==> config.mk <==
export PLATFORM = asap7
export DESIGN_NAME = controlador_memoria_principal_flat
export DESIGN_NICKNAME = d
export VERILOG_FILES = /design/src/rtl/controlador_memoria_principal_if.sv /design/src/rtl/controlador_memoria_principal.sv /design/src/flat_wrapper.sv
export SDC_FILE = /design/constraint.sdc
export NUM_CORES = 1
export LEC_CHECK = 0
export BUFFER_PORTS_ARGS = -buffer_cell BUFx3_ASAP7_75t_R
export CAP_MARGIN = 20
export CORE_MARGIN = 1
export CORE_UTILIZATION = 25
export CORNER = TC
export DETAILED_ROUTE_END_ITERATION = 8
export PLACE_DENSITY_LB_ADDON = 0.1
export SYNTH_ARGS = -nofsm -noshare
export SYNTH_HDL_FRONTEND = slang
export SYNTH_SLANG_ARGS = --single-unit
==> constraint.sdc <==
# times in ps, capacitances in fF
create_clock -name clock -period 690 [get_ports clock]
set_input_delay 138 -clock clock [delete_from_list [all_inputs] [get_ports clock]]
set_output_delay 138 -clock clock [all_outputs]
set_load 3 [all_outputs]
==> src/rtl/controlador_memoria_principal_if.sv <==
// Cache <-> main-memory request/completion bus.
// The cache drives the master side and the memory controller drives the slave side.
interface controlador_memoria_principal_if #(
    parameter int ADDR_W = 4,
    parameter int DATA_W = 3
);
    logic              req_valid;
    logic              req_ready;
    logic              req_wren;
    logic [ADDR_W-1:0] req_addr;
    logic [DATA_W-1:0] req_data;
    logic              ack;
    logic              ack_wr;
    logic [DATA_W-1:0] rd_data;

    modport master (
        output req_valid, req_wren, req_addr, req_data,
        input  req_ready, ack, ack_wr, rd_data
    );

    modport slave (
        input  req_valid, req_wren, req_addr, req_data,
        output req_ready, ack, ack_wr, rd_data
    );
endinterface

==> src/rtl/controlador_memoria_principal.sv <==
// Main-memory responder: queues cache write-back/refill requests in a 2-entry FIFO,
// serves them in order after a fixed latency, and acks each completion for one cycle.
module controlador_memoria_principal #(
    parameter int ADDR_W  = 4,
    parameter int DATA_W  = 3,
    parameter int LATENCY = 2
) (
    input  logic                            clock,
    input  logic                            reset,
    controlador_memoria_principal_if.slave  bus,
    output logic [7:0]                      rd_count,
    output logic [7:0]                      wr_count
);
    localparam int         DEPTH     = 2 ** ADDR_W;
    localparam logic [3:0] WAIT_INIT = 4'(LATENCY - 1);

    typedef enum logic [1:0] {IDLE, WAIT, DONE} state_t;

    typedef struct packed {
        logic              wren;
        logic [ADDR_W-1:0] addr;
        logic [DATA_W-1:0] data;
    } req_t;

    req_t              fifo_mem [2];
    logic              wr_ptr, rd_ptr;
    logic [1:0]        count;
    logic              push, pop, commit;

    state_t            state_q, state_d;
    logic [3:0]        cnt_q;
    req_t              cur_q;

    logic [DATA_W-1:0] mem [DEPTH];
    logic [DATA_W-1:0] rd_data_q;

    assign bus.req_ready = (count != 2'd2);
    assign push          = bus.req_valid && bus.req_ready;
    assign pop           = (state_q == IDLE) && (count != 2'd0);
    assign commit        = (state_q == WAIT) && (cnt_q == 4'd0);

    // FIFO storage needs no reset: an entry is only read after it was written.
    always_ff @(posedge clock) begin
        if (push) begin
            fifo_mem[wr_ptr] <= '{wren: bus.req_wren, addr: bus.req_addr, data: bus.req_data};
        end
    end

    // NOTE: state registers use non-blocking assignments so every flop samples the
    // pre-edge values, independent of the order the always_ff blocks are evaluated in.
    always_ff @(posedge clock or posedge reset) begin
        if (reset) begin
            wr_ptr <= 1'b0;
            rd_ptr <= 1'b0;
            count  <= 2'd0;
        end else begin
            if (push) wr_ptr <= ~wr_ptr;
            if (pop)  rd_ptr <= ~rd_ptr;
            case ({push, pop})
                2'b10:   count <= count + 2'd1;
                2'b01:   count <= count - 2'd1;
                default: count <= count;
            endcase
        end
    end

    // NOTE: next-state is assigned a default before the case so no path leaves it
    // unassigned, which would otherwise infer a latch.
    always_comb begin
        state_d = state_q;
        case (state_q)
            IDLE:    if (count != 2'd0) state_d = WAIT;
            WAIT:    if (cnt_q == 4'd0) state_d = DONE;
            DONE:    state_d = IDLE;
            default: state_d = IDLE;
        endcase
    end

    always_ff @(posedge clock or posedge reset) begin
        if (reset) begin
            state_q <= IDLE;
            cnt_q   <= 4'd0;
            cur_q   <= '0;
        end else begin
            state_q <= state_d;
            if (pop) begin
                cur_q <= fifo_mem[rd_ptr];
                cnt_q <= WAIT_INIT;
            end else if (state_q == WAIT && cnt_q != 4'd0) begin
                cnt_q <= cnt_q - 4'd1;
            end
        end
    end

    // NOTE: the backing store is built from resettable flops because reset must
    // restore the mem[i] = i pattern; a RAM macro could not be used here.
    always_ff @(posedge clock or posedge reset) begin
        if (reset) begin
            for (int i = 0; i < DEPTH; i++) begin
                mem[i] <= DATA_W'(i);
            end
            rd_data_q <= '0;
            rd_count  <= 8'd0;
            wr_count  <= 8'd0;
        end else if (commit) begin
            if (cur_q.wren) begin
                mem[cur_q.addr] <= cur_q.data;
                if (wr_count != 8'hFF) wr_count <= wr_count + 8'd1;
            end else begin
                rd_data_q <= mem[cur_q.addr];
                if (rd_count != 8'hFF) rd_count <= rd_count + 8'd1;
            end
        end
    end

    assign bus.ack     = (state_q == DONE);
    assign bus.ack_wr  = (state_q == DONE) && cur_q.wren;
    assign bus.rd_data = rd_data_q;
endmodule

==> src/flat_wrapper.sv <==
// flat-port wrapper written by rule: the top's interface ports become plain ports
module controlador_memoria_principal_flat 
#(
    parameter int ADDR_W  = 4,
    parameter int DATA_W  = 3,
    parameter int LATENCY = 2
)
  (clock, reset, rd_count, wr_count, bus_req_valid, bus_req_wren, bus_req_addr, bus_req_data, bus_req_ready, bus_ack, bus_ack_wr, bus_rd_data);
  controlador_memoria_principal_if #(.ADDR_W(ADDR_W), .DATA_W(DATA_W)) bus_i ();
  input  logic clock;
  input  logic reset;
  output logic [7:0] rd_count;
  output logic [7:0] wr_count;
  input wire logic [$bits(bus_i.req_valid)-1:0] bus_req_valid;
  input wire logic [$bits(bus_i.req_wren)-1:0] bus_req_wren;
  input wire logic [$bits(bus_i.req_addr)-1:0] bus_req_addr;
  input wire logic [$bits(bus_i.req_data)-1:0] bus_req_data;
  output wire logic [$bits(bus_i.req_ready)-1:0] bus_req_ready;
  output wire logic [$bits(bus_i.ack)-1:0] bus_ack;
  output wire logic [$bits(bus_i.ack_wr)-1:0] bus_ack_wr;
  output wire logic [$bits(bus_i.rd_data)-1:0] bus_rd_data;
  assign bus_i.req_valid = bus_req_valid;
  assign bus_i.req_wren = bus_req_wren;
  assign bus_i.req_addr = bus_req_addr;
  assign bus_i.req_data = bus_req_data;
  assign bus_req_ready = bus_i.req_ready;
  assign bus_ack = bus_i.ack;
  assign bus_ack_wr = bus_i.ack_wr;
  assign bus_rd_data = bus_i.rd_data;
  controlador_memoria_principal #(.ADDR_W(ADDR_W), .DATA_W(DATA_W), .LATENCY(LATENCY)) u_core (.clock(clock), .reset(reset), .bus(bus_i), .rd_count(rd_count), .wr_count(wr_count));
endmodule
# After elaboration in Yosys (flattened, before gate mapping)
# Memory sizes are Yosys's and may differ from the RTL's. A register that Yosys moved wholly into a read port is not among the register bits.
# Index checks and enable logic that the tools add are counted.
[totals]
ff_bits = 77
latchBits = 0
ramBits = 16
romBits = 0
inputBits = 11
output_inout_bits = 22
n_memories = 1
[memory_table]
columns = ["name", "depth", "width", "read_ports", "rd_clocked_by_memory_dff", "wr", "line", "rtl"]
rows = [
  ["u_core.fifo_mem", 2, 8, 1, 1, 1, "controlador_memoria_principal.sv:25", "req_t fifo_mem [2];"],
]
[op_classes]
addsub = 5
n_mul = 0
n_div = 0
n_lt_le_gt_ge = 2
eq_ne = 9
shifts = 0
mux = 14
bitwise_logic = 4
n_reduce_logical = 17
[op_table]
columns = ["op", "count"]
rows = [
  ["48-bit bitwise mux", 1],
  ["8-bit by 1-bit adder with 8-bit output (second input constant)", 2],
  ["8-bit != test (second input constant)", 2],
  ["3-bit binary-select mux with 4-bit select", 1],
  ["3-bit demux with 4-bit select", 1],
  ["3-bit two-way mux", 3],
  ["4-bit two-way mux", 2],
  ["2-bit case mux with 2 select lines", 2],
  ["1-bit logical AND", 6],
  ["2-bit AND reduction", 3],
  ["3-bit AND reduction", 2],
  ["2-bit nonzero test", 3],
  ["5-bit >= comparator (second input constant)", 1],
  ["5-bit by 1-bit < comparator with 1-bit output (second input constant)", 1],
  ["4-bit NOT with 5-bit output", 1],
  ["2-bit by 1-bit == test with 1-bit output (second input constant)", 2],
  ["2-bit == test (second input constant)", 2],
  ["4-bit logical NOT", 1],
  ["2-bit two-way mux", 2],
  ["2-bit != test (second input constant)", 2],
  ["4-bit nonzero test", 1],
  ["4-bit by 1-bit subtractor with 4-bit output (second input constant)", 1],
  ["1-bit NOT", 3],
  ["2-bit by 1-bit adder with 2-bit output (second input constant)", 1],
  ["other kinds (4)", 5],
]

# Depth between registers and ports, before layout
# Gate-level depths: netlist of the first run.
[logic_depth]
ltp_word = 6
mapped_depth = 7
mapped_depth_nobuf = 6

# Worst setup path after synthesis of the first run
# Ideal clock, no wire load.
[synth_path]
kind = "register -> register"
from = "register u_core.cnt_q[2]"
to = "register u_core.mem[42] (netlist bit)"
setup_ps = 18.8
arrival_time_ps = 270.3
required_time_ps = 671.2
slack_ps = 400.9
path_stages_with_launch = 8
path_cell_list = "DFFASRHQNx1 NAND2x1 OR5x1 BUFx6f BUFx12f OR4x2 NAND2x1 OA21x2"
[synth_between]
elab_chain_cells = 3
[synth_rtl]
columns = ["item", "line", "rtl"]
rows = [
  ["from (decl)", "controlador_memoria_principal.sv:31", "logic [3:0] cnt_q;"],
  ["from (signal assigned)", "controlador_memoria_principal.sv:90", "cnt_q <= cnt_q - 4'd1;"],
  ["4-bit logical NOT", "controlador_memoria_principal.sv:40", "assign commit = (state_q == WAIT) && (cnt_q == 4'd0);"],
  ["1-bit logical AND", "controlador_memoria_principal.sv:40", ""],
  ["2-bit AND reduction (no line)", "-", ""],
  ["to (signal, indexed assignment)", "controlador_memoria_principal.sv:100", "mem[i] <= DATA_W'(i);"],
  ["to (signal, indexed assignment)", "controlador_memoria_principal.sv:107", "mem[cur_q.addr] <= cur_q.data;"],
  ["to (decl)", "controlador_memoria_principal.sv:34", "logic [DATA_W-1:0] mem [DEPTH];"],
]
# Every way passes these cells.
# A chain may end at the register's enable or synchronous reset.

# Final worst setup path of the first run
[layout_path]
from = "register u_core.cur_q[7] (netlist name)"
to = "output port bus_ack_wr"
[layout_between]
elab_chain_cells = 1
[layout_rtl]
columns = ["item", "line", "rtl"]
rows = [
  ["1-bit logical AND", "controlador_memoria_principal.sv:117", "assign bus.ack_wr = (state_q == DONE) && cur_q.wren;"],
  ["to (decl)", "flat_wrapper.sv:20", "output wire logic [$bits(bus_i.ack_wr)-1:0] bus_ack_wr;"],
]
# Every way passes these cells.

==> flow_summary_export.csv, run 1 <==
group,metric,value,unit
status,outcome,"complete, no violations",
clocking,cts_root_buffer,"BUFx4",
critical_path,r2r-start,"u_core.cur_q[4]$_DFFE_PP0P_",
floorplanning,design.core.area,292,sq um
clocking,cts-buffers-inserted,9,
power,leakagePower,57.5,nW
power,vdd_drop_max,2130,uV
clocking,cts.sinks,101,
routing,drt.antenna.violating_nets,0,
floorplanning,die_h,19.2,microns
floorplanning,die-width,19.2,microns
critical_path,worstSetupStartpointType,"register",
worst_hold_path,hold_path_class,"register to register",
timing,rsz0062_at_grt,"false",
placement,place_hpwl,1100,microns
critical_path,critical_path_required,552,ps
layout,fin_util,29.3,%
clocking,hold_buffers,0,
layout,drive_gt1_share,27.0,%
placement,port_buffers,32,
yosys,synthArstFlopShare,84.2,%
critical_path,path_class,"register to output pin",
layout,fillers,1372,
yosys,synth.top_cells.by_count,"90 x NAND2x1, 85 x DFFASRHQNx1, 64 x INVx1, 48 x OA21x2, 29 x OA211x2",
timing,worst_slew_pin_slew,232,ps
yosys,yosys.area.top_type,"DFFASRHQNx1",
critical_path,critPathMaxFanout,13,
timing,finClkSkew,5.88,ps
yosys,synthCells,513,
job,max_cap_viol_count,0,
timing,fin_crit_sh,59.5,%
timing,slew_headroom,27.4,%
critical_path,endpoint_kind,"output pin",
routing,viasPerCell,6.53,
yosys,synth_ff_type,"DFFASRHQNx1",
layout,nets,632,
critical_path,regToRegSetupSlack,331,ps
yosys,syn_area_per_cell,0.145,sq um
global_route,grt_overflow,0,
yosys,synth_top_area_share,43.5,%
placement,place.gp.congestion,0.536,
yosys,synth_area,74.2,sq um
yosys,yosysWarnings,1,
layout,register_area,36.9,sq um
routing,wire_per_inst,2.09,microns
floorplanning,rows,63,
routing,drt_iter0_drc,101,
yosys,yosysMostFrequentCell,"NAND2x1",
yosys,ys_seq_area_share,49.7,%
yosys,synth.distinct_cells,32,
clocking,cts_tree,"built",
timing,tns,0,ps
routing,drc_errors,0,
clocking,cts.repair.resized,0,
routing,routed_wl,1570,microns
layout,areaGrowthSynthToFinish,15.3,%
critical_path,rr_worst_depth,6,
global_route,grt_pass1_wl,2430,microns
critical_path,r2r_end,"u_core.mem[23]$_DFFE_PP0P_",
global_route,first_global_vias,4402,
critical_path,critPathArrivalTime,273,ps
global_route,grt_max_degree,61,
global_route,grtUsageTotal,5.28,%
layout,multi_input_area,32.5,sq um
power,p_per_area,9050,nW/um^2
clocking,cts-htree-levels,3,
timing,hold_violations,0,
clocking,clk_pin_slew,35,ps
timing,drv_slew,0,
routing,via_count,4914,
timing,final.min_clock_period,411,ps
floorplanning,boundaryPins,33,
yosys,ys_ff_latch,101,
timing,max_freq,2.44,GHz
worst_hold_path,min_to,"u_core.mem[20]$_DFFE_PP0P_",
worst_hold_path,min_from,"u_core.mem[20]$_DFFE_PP0P_",
layout,n_antenna_cell,0,
routing,drt_first_pass_iters,4,
floorplanning,start_util,25.4,%
clocking,clk_latency,71,ps
clocking,cts_setup_buffers,0,
clocking,cts_buffer_depth,2,
worst_hold_path,hold_depth,1,
floorplanning,dieArea,369,sq um
timing,setup_violations,0,
yosys,synth_area_leaders,"DFFASRHQNx1 43%, NAND2x1 11%, OA21x2 6.6%, DFFHQNx1 6.3%, OA211x2 4.6%",
[through the flow]
| stage | std cells | worst slack, ps | power [W] | cell area [sq um] | hold slack, ps |
|---|---|---|---|---|---|
| final | 752 | 279 | 0.000774 | 85.5 | 58.1 |
| after global routing | 752 | 266 | 0.000807 | 85.5 | 60.7 |
| after CTS | 752 | 272 | 0.000781 | 85.5 | 59.3 |
| after detailed placement | 736 | 333 | 0.000666 | 82.7 | 60.7 |
| after global placement | 736 | 337 | 0.000665 | 82.7 | 60.3 |
| after floorplan | 597 | 188 | 0.000617 | 77.8 | 56.8 |
[routing by layer]
layer  track usage, %  share of wire, %  routed length [microns]
M7                  0                 0                        0
M6                  0                 0                        0
M5               1.25               1.7                       26
M4               1.36               4.3                       68
M3               10.5                49                      769
M2               12.6                45                      704
[placed cells by master, fill, tap and decap left out, types with 16 or more instances in the layout]
| master | n |
|---|---|
| AO21x1 | 28 |
| BUFx3 | 34 |
| DFFASRHQNx1 | 85 |
| DFFHQNx1 | 16 |
| INVx1 | 63 |
| NAND2x1 | 90 |
| OA211x2 | 29 |
| OA21x2 | 48 |
| OR3x1 | 26 |
| OR4x1 | 16 |
| TIEHIx1 | 85 |
[worst max-delay path by stage]
| stage | startpoint | to | slack, ps | depth (start not counted) |
|---|---|---|---|---|
| global route | u_core.cur_q[7]$_DFFE_PP0P_ | bus_ack_wr | 266 | 3 |
| finish | u_core.cur_q[7]$_DFFE_PP0P_ | bus_ack_wr | 279 | 3 |
| detailed placement | u_core.cur_q[4]$_DFFE_PP0P_ | u_core.mem[23]$_DFFE_PP0P_ | 333 | 6 |
| global placement | u_core.cnt_q[0]$_DFFE_PP0P_ | u_core.wr_count[3]$_DFFE_PP0P_ | 337 | 5 |
| CTS | u_core.cur_q[7]$_DFFE_PP0P_ | bus_ack_wr | 272 | 3 |
| floorplan | reset | u_core.mem[0]$_DFFE_PP1P_ | 188 | 1 |
[cells by family after synthesis]
family	Yosys count	synth area share, %
buf+inv	87	6.35
xor+xnor	14	3.03
simple gates	188	23.3
other cells	1	0.0590
flops	101	49.7
compound gates	122	17.5
[power breakdown]
group,total [W],internal (W),switching (W)
Clock,0.000117,0.0000474,0.0000696
Combinational,0.000338,0.000170,0.000168
Sequential,0.000319,0.000245,0.0000734
Total,0.000774,0.000462,0.000311
[worst max-delay path: stages, from the launching register on]
cell and delay [ps]:
DFFASRHQNx1 110, INVx1 40, AND3x1 31, BUFx3 21
[cell type report]
type / count / area share, %
tie cells: 85 / 4.35
flip-flops and latches: 101 / 43.2
clock buffers: 11 / 1.72
clock inverters: 5 / 1.50
repair buffers: 34 / 3.48
well taps: 126 / 4.30
multi-input cells: 324 / 38.0
inverters: 66 / 3.45
[state kept, by name, summed over array words and instances, names as in the netlist]
| register | count |
|---|---|
| u_core.mem | 48 |
| u_core.fifo_mem | 16 |
| u_core.cur_q | 8 |
| u_core.rd_count | 8 |
| u_core.wr_count | 8 |
| u_core.cnt_q | 4 |
| u_core.bus.rd_data | 3 |
| u_core.count | 2 |
| u_core.state_q | 2 |
| u_core.rd_ptr | 1 |
| u_core.wr_ptr | 1 |
No activity file was read; power rests on OpenSTA's default activity.
==> run 2, diff against run 1 <==
==> constraint.sdc (replaced) <==
# times in ps, capacitances in fF
create_clock -name clock -period 360 [get_ports clock]
set_input_delay 72 -clock clock [delete_from_list [all_inputs] [get_ports clock]]
set_output_delay 72 -clock clock [all_outputs]
set_load 3 [all_outputs]
==> flow_summary_export.csv, run 2 (synthesis results as in run 1) <==
group,metric,value,unit
clocking,hold_buffers,0,
layout,final_cell_mix,"90 x NAND2x1, 85 x DFFASRHQNx1, 85 x TIEHIx1",
routing,drt_iter0_drc,148,
floorplanning,dieArea,369,sq um
timing,tns,0,ps
routing,routed_wl,1610,microns
routing,drt.antenna.violating_nets,0,
status,outcome,"complete, no violations",
placement,port_buffers,32,
clocking,cts.sinks,101,
layout,regMostFlops,"u_core.mem",
timing,fin_crit_sh,90.0,%
clocking,clk_latency,70,ps
critical_path,critPathArrivalTime,376,ps
critical_path,path_class,"register to register",
timing,finClkSkew,5.84,ps
layout,drive_gt1_share,28.0,%
power,vdd_drop_max,3700,uV
timing,rsz0062_at_grt,"false",
routing,drc_errors,0,
clocking,cts-buffers-inserted,9,
global_route,grt_overflow,0,
routing,via_count,4865,
clocking,cts-htree-levels,3,
floorplanning,boundaryPins,33,
routing,viasPerCell,6.39,
floorplanning,start_util,25.4,%
layout,areaGrowthSynthToFinish,16.0,%
timing,worst_slew_pin_slew,145,ps
layout,n_antenna_cell,0,
timing,setup_violations,0,
clocking,cts_buffer_depth,2,
layout,largest_register_ffs,48,
job,max_cap_viol_count,0,
clocking,cts_root_buffer,"BUFx4",
critical_path,worstSetupStartpointType,"register",
clocking,cts_setup_buffers,0,
timing,drv_slew,0,
timing,slew_headroom,54.6,%
placement,place_hpwl,1130,microns
timing,max_freq,3.08,GHz
floorplanning,design.core.area,292,sq um
clocking,cts.repair.resized,0,
global_route,grt_pass1_wl,2490,microns
critical_path,critical_path_required,411,ps
timing,whs,16.7,ps
global_route,grtUsageTotal,5.44,%
critical_path,endpoint_kind,"register",
global_route,first_global_vias,4488,
clocking,clk_pin_slew,34,ps
floorplanning,rows,63,
global_route,grt_max_degree,42,
layout,final_common_cell,"NAND2x1",
timing,final.min_clock_period,324,ps
layout,final_cells,761,
power,p_per_area,17100,nW/um^2
layout,top_regs,"u_core.mem: 48 flops, u_core.fifo_mem: 16 flops",
clocking,cts_tree,"built",
power,leakagePower,58.0,nW
placement,dp.cells,745,
routing,wire_per_inst,2.11,microns
floorplanning,die-width,19.2,microns
layout,nets,641,
placement,place.gp.congestion,0.521,
routing,drt_first_pass_iters,3,
power,p_total,0.00147,W
timing,hold_violations,0,
worst_hold_path,hold_path_class,"input pin to register",
floorplanning,die_h,19.2,microns
critical_path,critPathMaxFanout,17,
==> run 2: changes by cell type in the layout (fill, tap and decap cells not counted), sizes merged <==
cell	delta
INV	+2
BUF	+7
==> run 2: per-layer routing <==
metal	routed length (microns)	GRT usage [%]	vias up
M1	-	-	1861
M2	739	13.4	2827
M3	771	10.6	145
M4	69	1.36	32
M5	26	1.12	0
M6	0	0	0
M7	0	0	-
==> run 2: final timing paths <==
| path | from | to | slack (ps) | cells past startpoint |
|---|---|---|---|---|
| max in group asynchronous | reset | u_core.mem[13]$_DFFE_PP1P_ | 227 | 3 |
| setup / recovery | u_core.cnt_q[0]$_DFFE_PP0P_ | u_core.mem[5]$_DFFE_PP1P_ | 36 | 6 |
| hold / removal | bus_req_data[1] | u_core.fifo_mem[0][1]$_DFFE_PP_ | 17 | 2 |
| hold reg to reg | u_core.wr_count[7]$_DFFE_PP0P_ | u_core.wr_count[7]$_DFFE_PP0P_ | 59 | 1 |
| setup reg to reg | u_core.cnt_q[0]$_DFFE_PP0P_ | u_core.mem[5]$_DFFE_PP1P_ | 36 | 6 |
| min in group asynchronous | reset | u_core.wr_count[2]$_DFFE_PP0P_ | 18 | 2 |
==> run 2: final cells by class <==
class	count	area [sq um]
Sequential cell	101	36.9
Clock buffer	9	0.919
Fill cell	1345	206
Tie cell	85	3.72
Inverter	66	2.95
Clock inverter	7	1.43
Tap cell	126	3.67
Timing Repair Buffer	43	3.94
Multi-Input combinational cell	324	32.5
==> run 2: worst max-delay path, cell delays in order (launching register included) <==
cell and delay, ps:
DFFASRHQNx1 75, INVx1 24, OR5x1 56, BUFx3 39, OR4x1 64, NAND2x1 20, OA21x2 23
==> run 2: through the flow <==
stage,area [sq um],util (%),worst slack [ps]
finish,86.0,29.4,35.8
global route,86.0,29.4,21.5
CTS,86.0,29.4,31.7
detailed placement,83.7,28.6,43.6
global placement,83.7,28.6,47.5
floorplan,77.8,-,70.9
==> run 2: where the power goes <==
part           internal (W)  total (W)  leakage (nW)  switching (W)
registers          0.000470   0.000584          16.9       0.000114
logic              0.000338   0.000695          39.1       0.000357
clock network     0.0000598   0.000191          2.08       0.000131
total              0.000868    0.00147          58.0       0.000603
==> run 3, diff against run 2 <==
--- a/config.mk
+++ b/config.mk
@@ -7,7 +7,7 @@
 export LEC_CHECK = 0
 export BUFFER_PORTS_ARGS = -buffer_cell BUFx3_ASAP7_75t_R
 export CAP_MARGIN = 20
-export CORE_MARGIN = 1
+export CORE_MARGIN = 1.5
 export CORE_UTILIZATION = 25
 export CORNER = TC
 export DETAILED_ROUTE_END_ITERATION = 8
==> flow_summary_export.csv, run 3 (synthesis results as in run 1) <==
group,metric,value,unit
clocking,clk_latency,71,ps
clocking,cts_setup_buffers,0,
critical_path,critical_path_required,411,ps
routing,drt_iter0_drc,81,
timing,hold_violations,0,
layout,drive_gt1_share,28.0,%
layout,areaGrowthSynthToFinish,15.7,%
clocking,cts_buffer_depth,2,
layout,final_common_cell,"NAND2x1",
timing,max_freq,3.08,GHz
critical_path,critPathMaxFanout,17,
layout,final_cell_mix,"90 x NAND2x1, 85 x DFFASRHQNx1, 85 x TIEHIx1",
floorplanning,design.core.area,292,sq um
critical_path,path_class,"register to register",
placement,dpl_worst_slack,42.5,ps
routing,viasPerCell,6.41,
clocking,hold_buffers,0,
job,max_cap_viol_count,0,
clocking,cts-buffers-inserted,9,
routing,via_count,4876,
critical_path,endpoint_kind,"register",
placement,place.gp.congestion,0.529,
routing,drt.antenna.violating_nets,0,
power,p_per_area,17100,nW/um^2
layout,n_antenna_cell,0,
critical_path,worstSetupStartpointType,"register",
power,leakagePower,58.1,nW
floorplanning,die_h,20.2,microns
timing,final.min_clock_period,325,ps
power,vdd_drop_max,3820,uV
timing,finClkSkew,6.36,ps
clocking,cts.sinks,101,
worst_hold_path,hold_path_class,"input pin to async pin",
layout,largest_register_ffs,48,
floorplanning,dieArea,409,sq um
timing,tns,0,ps
timing,rsz0062_at_grt,"false",
layout,top_regs,"u_core.mem: 48 flops, u_core.fifo_mem: 16 flops",
placement,place_hpwl,1170,microns
clocking,cts_root_buffer,"BUFx4",
timing,fin_crit_sh,90.2,%
clocking,cts-htree-levels,3,
timing,drv_slew,0,
clocking,cts.repair.resized,0,
timing,setup_violations,0,
layout,regMostFlops,"u_core.mem",
floorplanning,die-width,20.2,microns
global_route,grtUsageTotal,4.86,%
status,outcome,"complete, no violations",
global_route,grt_pass1_wl,2520,microns
clocking,clk_pin_slew,35,ps
routing,wire_per_inst,2.12,microns
floorplanning,boundaryPins,33,
floorplanning,rows,63,
timing,layout_setup_ws,35.5,ps
global_route,first_global_vias,4539,
timing,slew_headroom,54.5,%
placement,port_buffers,32,
critical_path,critPathArrivalTime,376,ps
global_route,grt_max_degree,30,
clocking,cts_tree,"built",
routing,drt_first_pass_iters,4,
layout,nets,641,
global_route,grt_overflow,0,
timing,worst_slew_pin_slew,146,ps
routing,drc_errors,0,
routing,routed_wl,1610,microns
floorplanning,start_util,25.4,%
run 3: changes by cell type in the layout (fill, tap and decap cells not counted), sizes merged:
cell,delta
INV,+1
CKINVDC,-1
run 3: metal layers:
metal / global-route usage (%) / vias to the layer above / share of wire (%) / wire [microns]
M1: - / 1861 / - / -
M2: 11.7 / 2847 / 46 / 745
M6: 0 / 0 / 0 / 0
M7: 0 / - / 0 / 0
M4: 1.20 / 26 / 3.8 / 62
M5: 1.19 / 0 / 1.9 / 30
M3: 9.61 / 142 / 48 / 774
run 3: worst paths after layout:
path | from | to | slack, ps | cells after the start
worst min-delay path | reset | u_core.wr_count[6]$_DFFE_PP0P_ | 13 | 2
min in group clock | bus_req_addr[0] | u_core.fifo_mem[0][3]$_DFFE_PP_ | 15 | 2
max in group asynchronous | reset | u_core.mem[22]$_DFFE_PP0P_ | 227 | 4
worst max register to register | u_core.cnt_q[0]$_DFFE_PP0P_ | u_core.mem[2]$_DFFE_PP1P_ | 35 | 6
worst min register to register | u_core.mem[19]$_DFFE_PP0P_ | u_core.mem[19]$_DFFE_PP0P_ | 58 | 1
worst max-delay path | u_core.cnt_q[0]$_DFFE_PP0P_ | u_core.mem[2]$_DFFE_PP1P_ | 35 | 6
run 3: power by group:
| group | switching [W] | internal, W | leakage [nW] |
|---|---|---|---|
| logic | 0.000360 | 0.000338 | 39.1 |
| clock network | 0.000132 | 0.0000599 | 2.11 |
| registers | 0.000111 | 0.000470 | 16.9 |
run 3: layout make-up:
class / instances / area [sq um]
sequential: 101 / 36.9
fill: 1372 / 206
clock buffer: 9 / 0.919
inverter: 66 / 2.95
timing repair buffer: 43 / 3.94
clock inverter: 7 / 1.22
tap: 126 / 3.67
tie: 85 / 3.72
multi-input combinational: 324 / 32.5
run 3: through the flow:
step	area (sq um)	util, %	power (W)	std cells	hold WS, ps
final	85.8	29.4	0.00147	761	12.8
after global routing	85.8	29.4	0.00154	761	7.64
after CTS	85.8	29.4	0.00149	761	11.8
after detailed placement	83.7	28.6	0.00130	745	59.8
after global placement	83.7	28.6	0.00130	745	59.6
after floorplan	77.8	-	0.00118	597	56.8
run 3: worst max-delay path, cell delays in order (launching register included):
cell and delay, ps:
DFFASRHQNx1 74, INVx1 24, OR5x1 56, BUFx3 39, OR4x1 63, NAND2x1 20
OA21x2 24
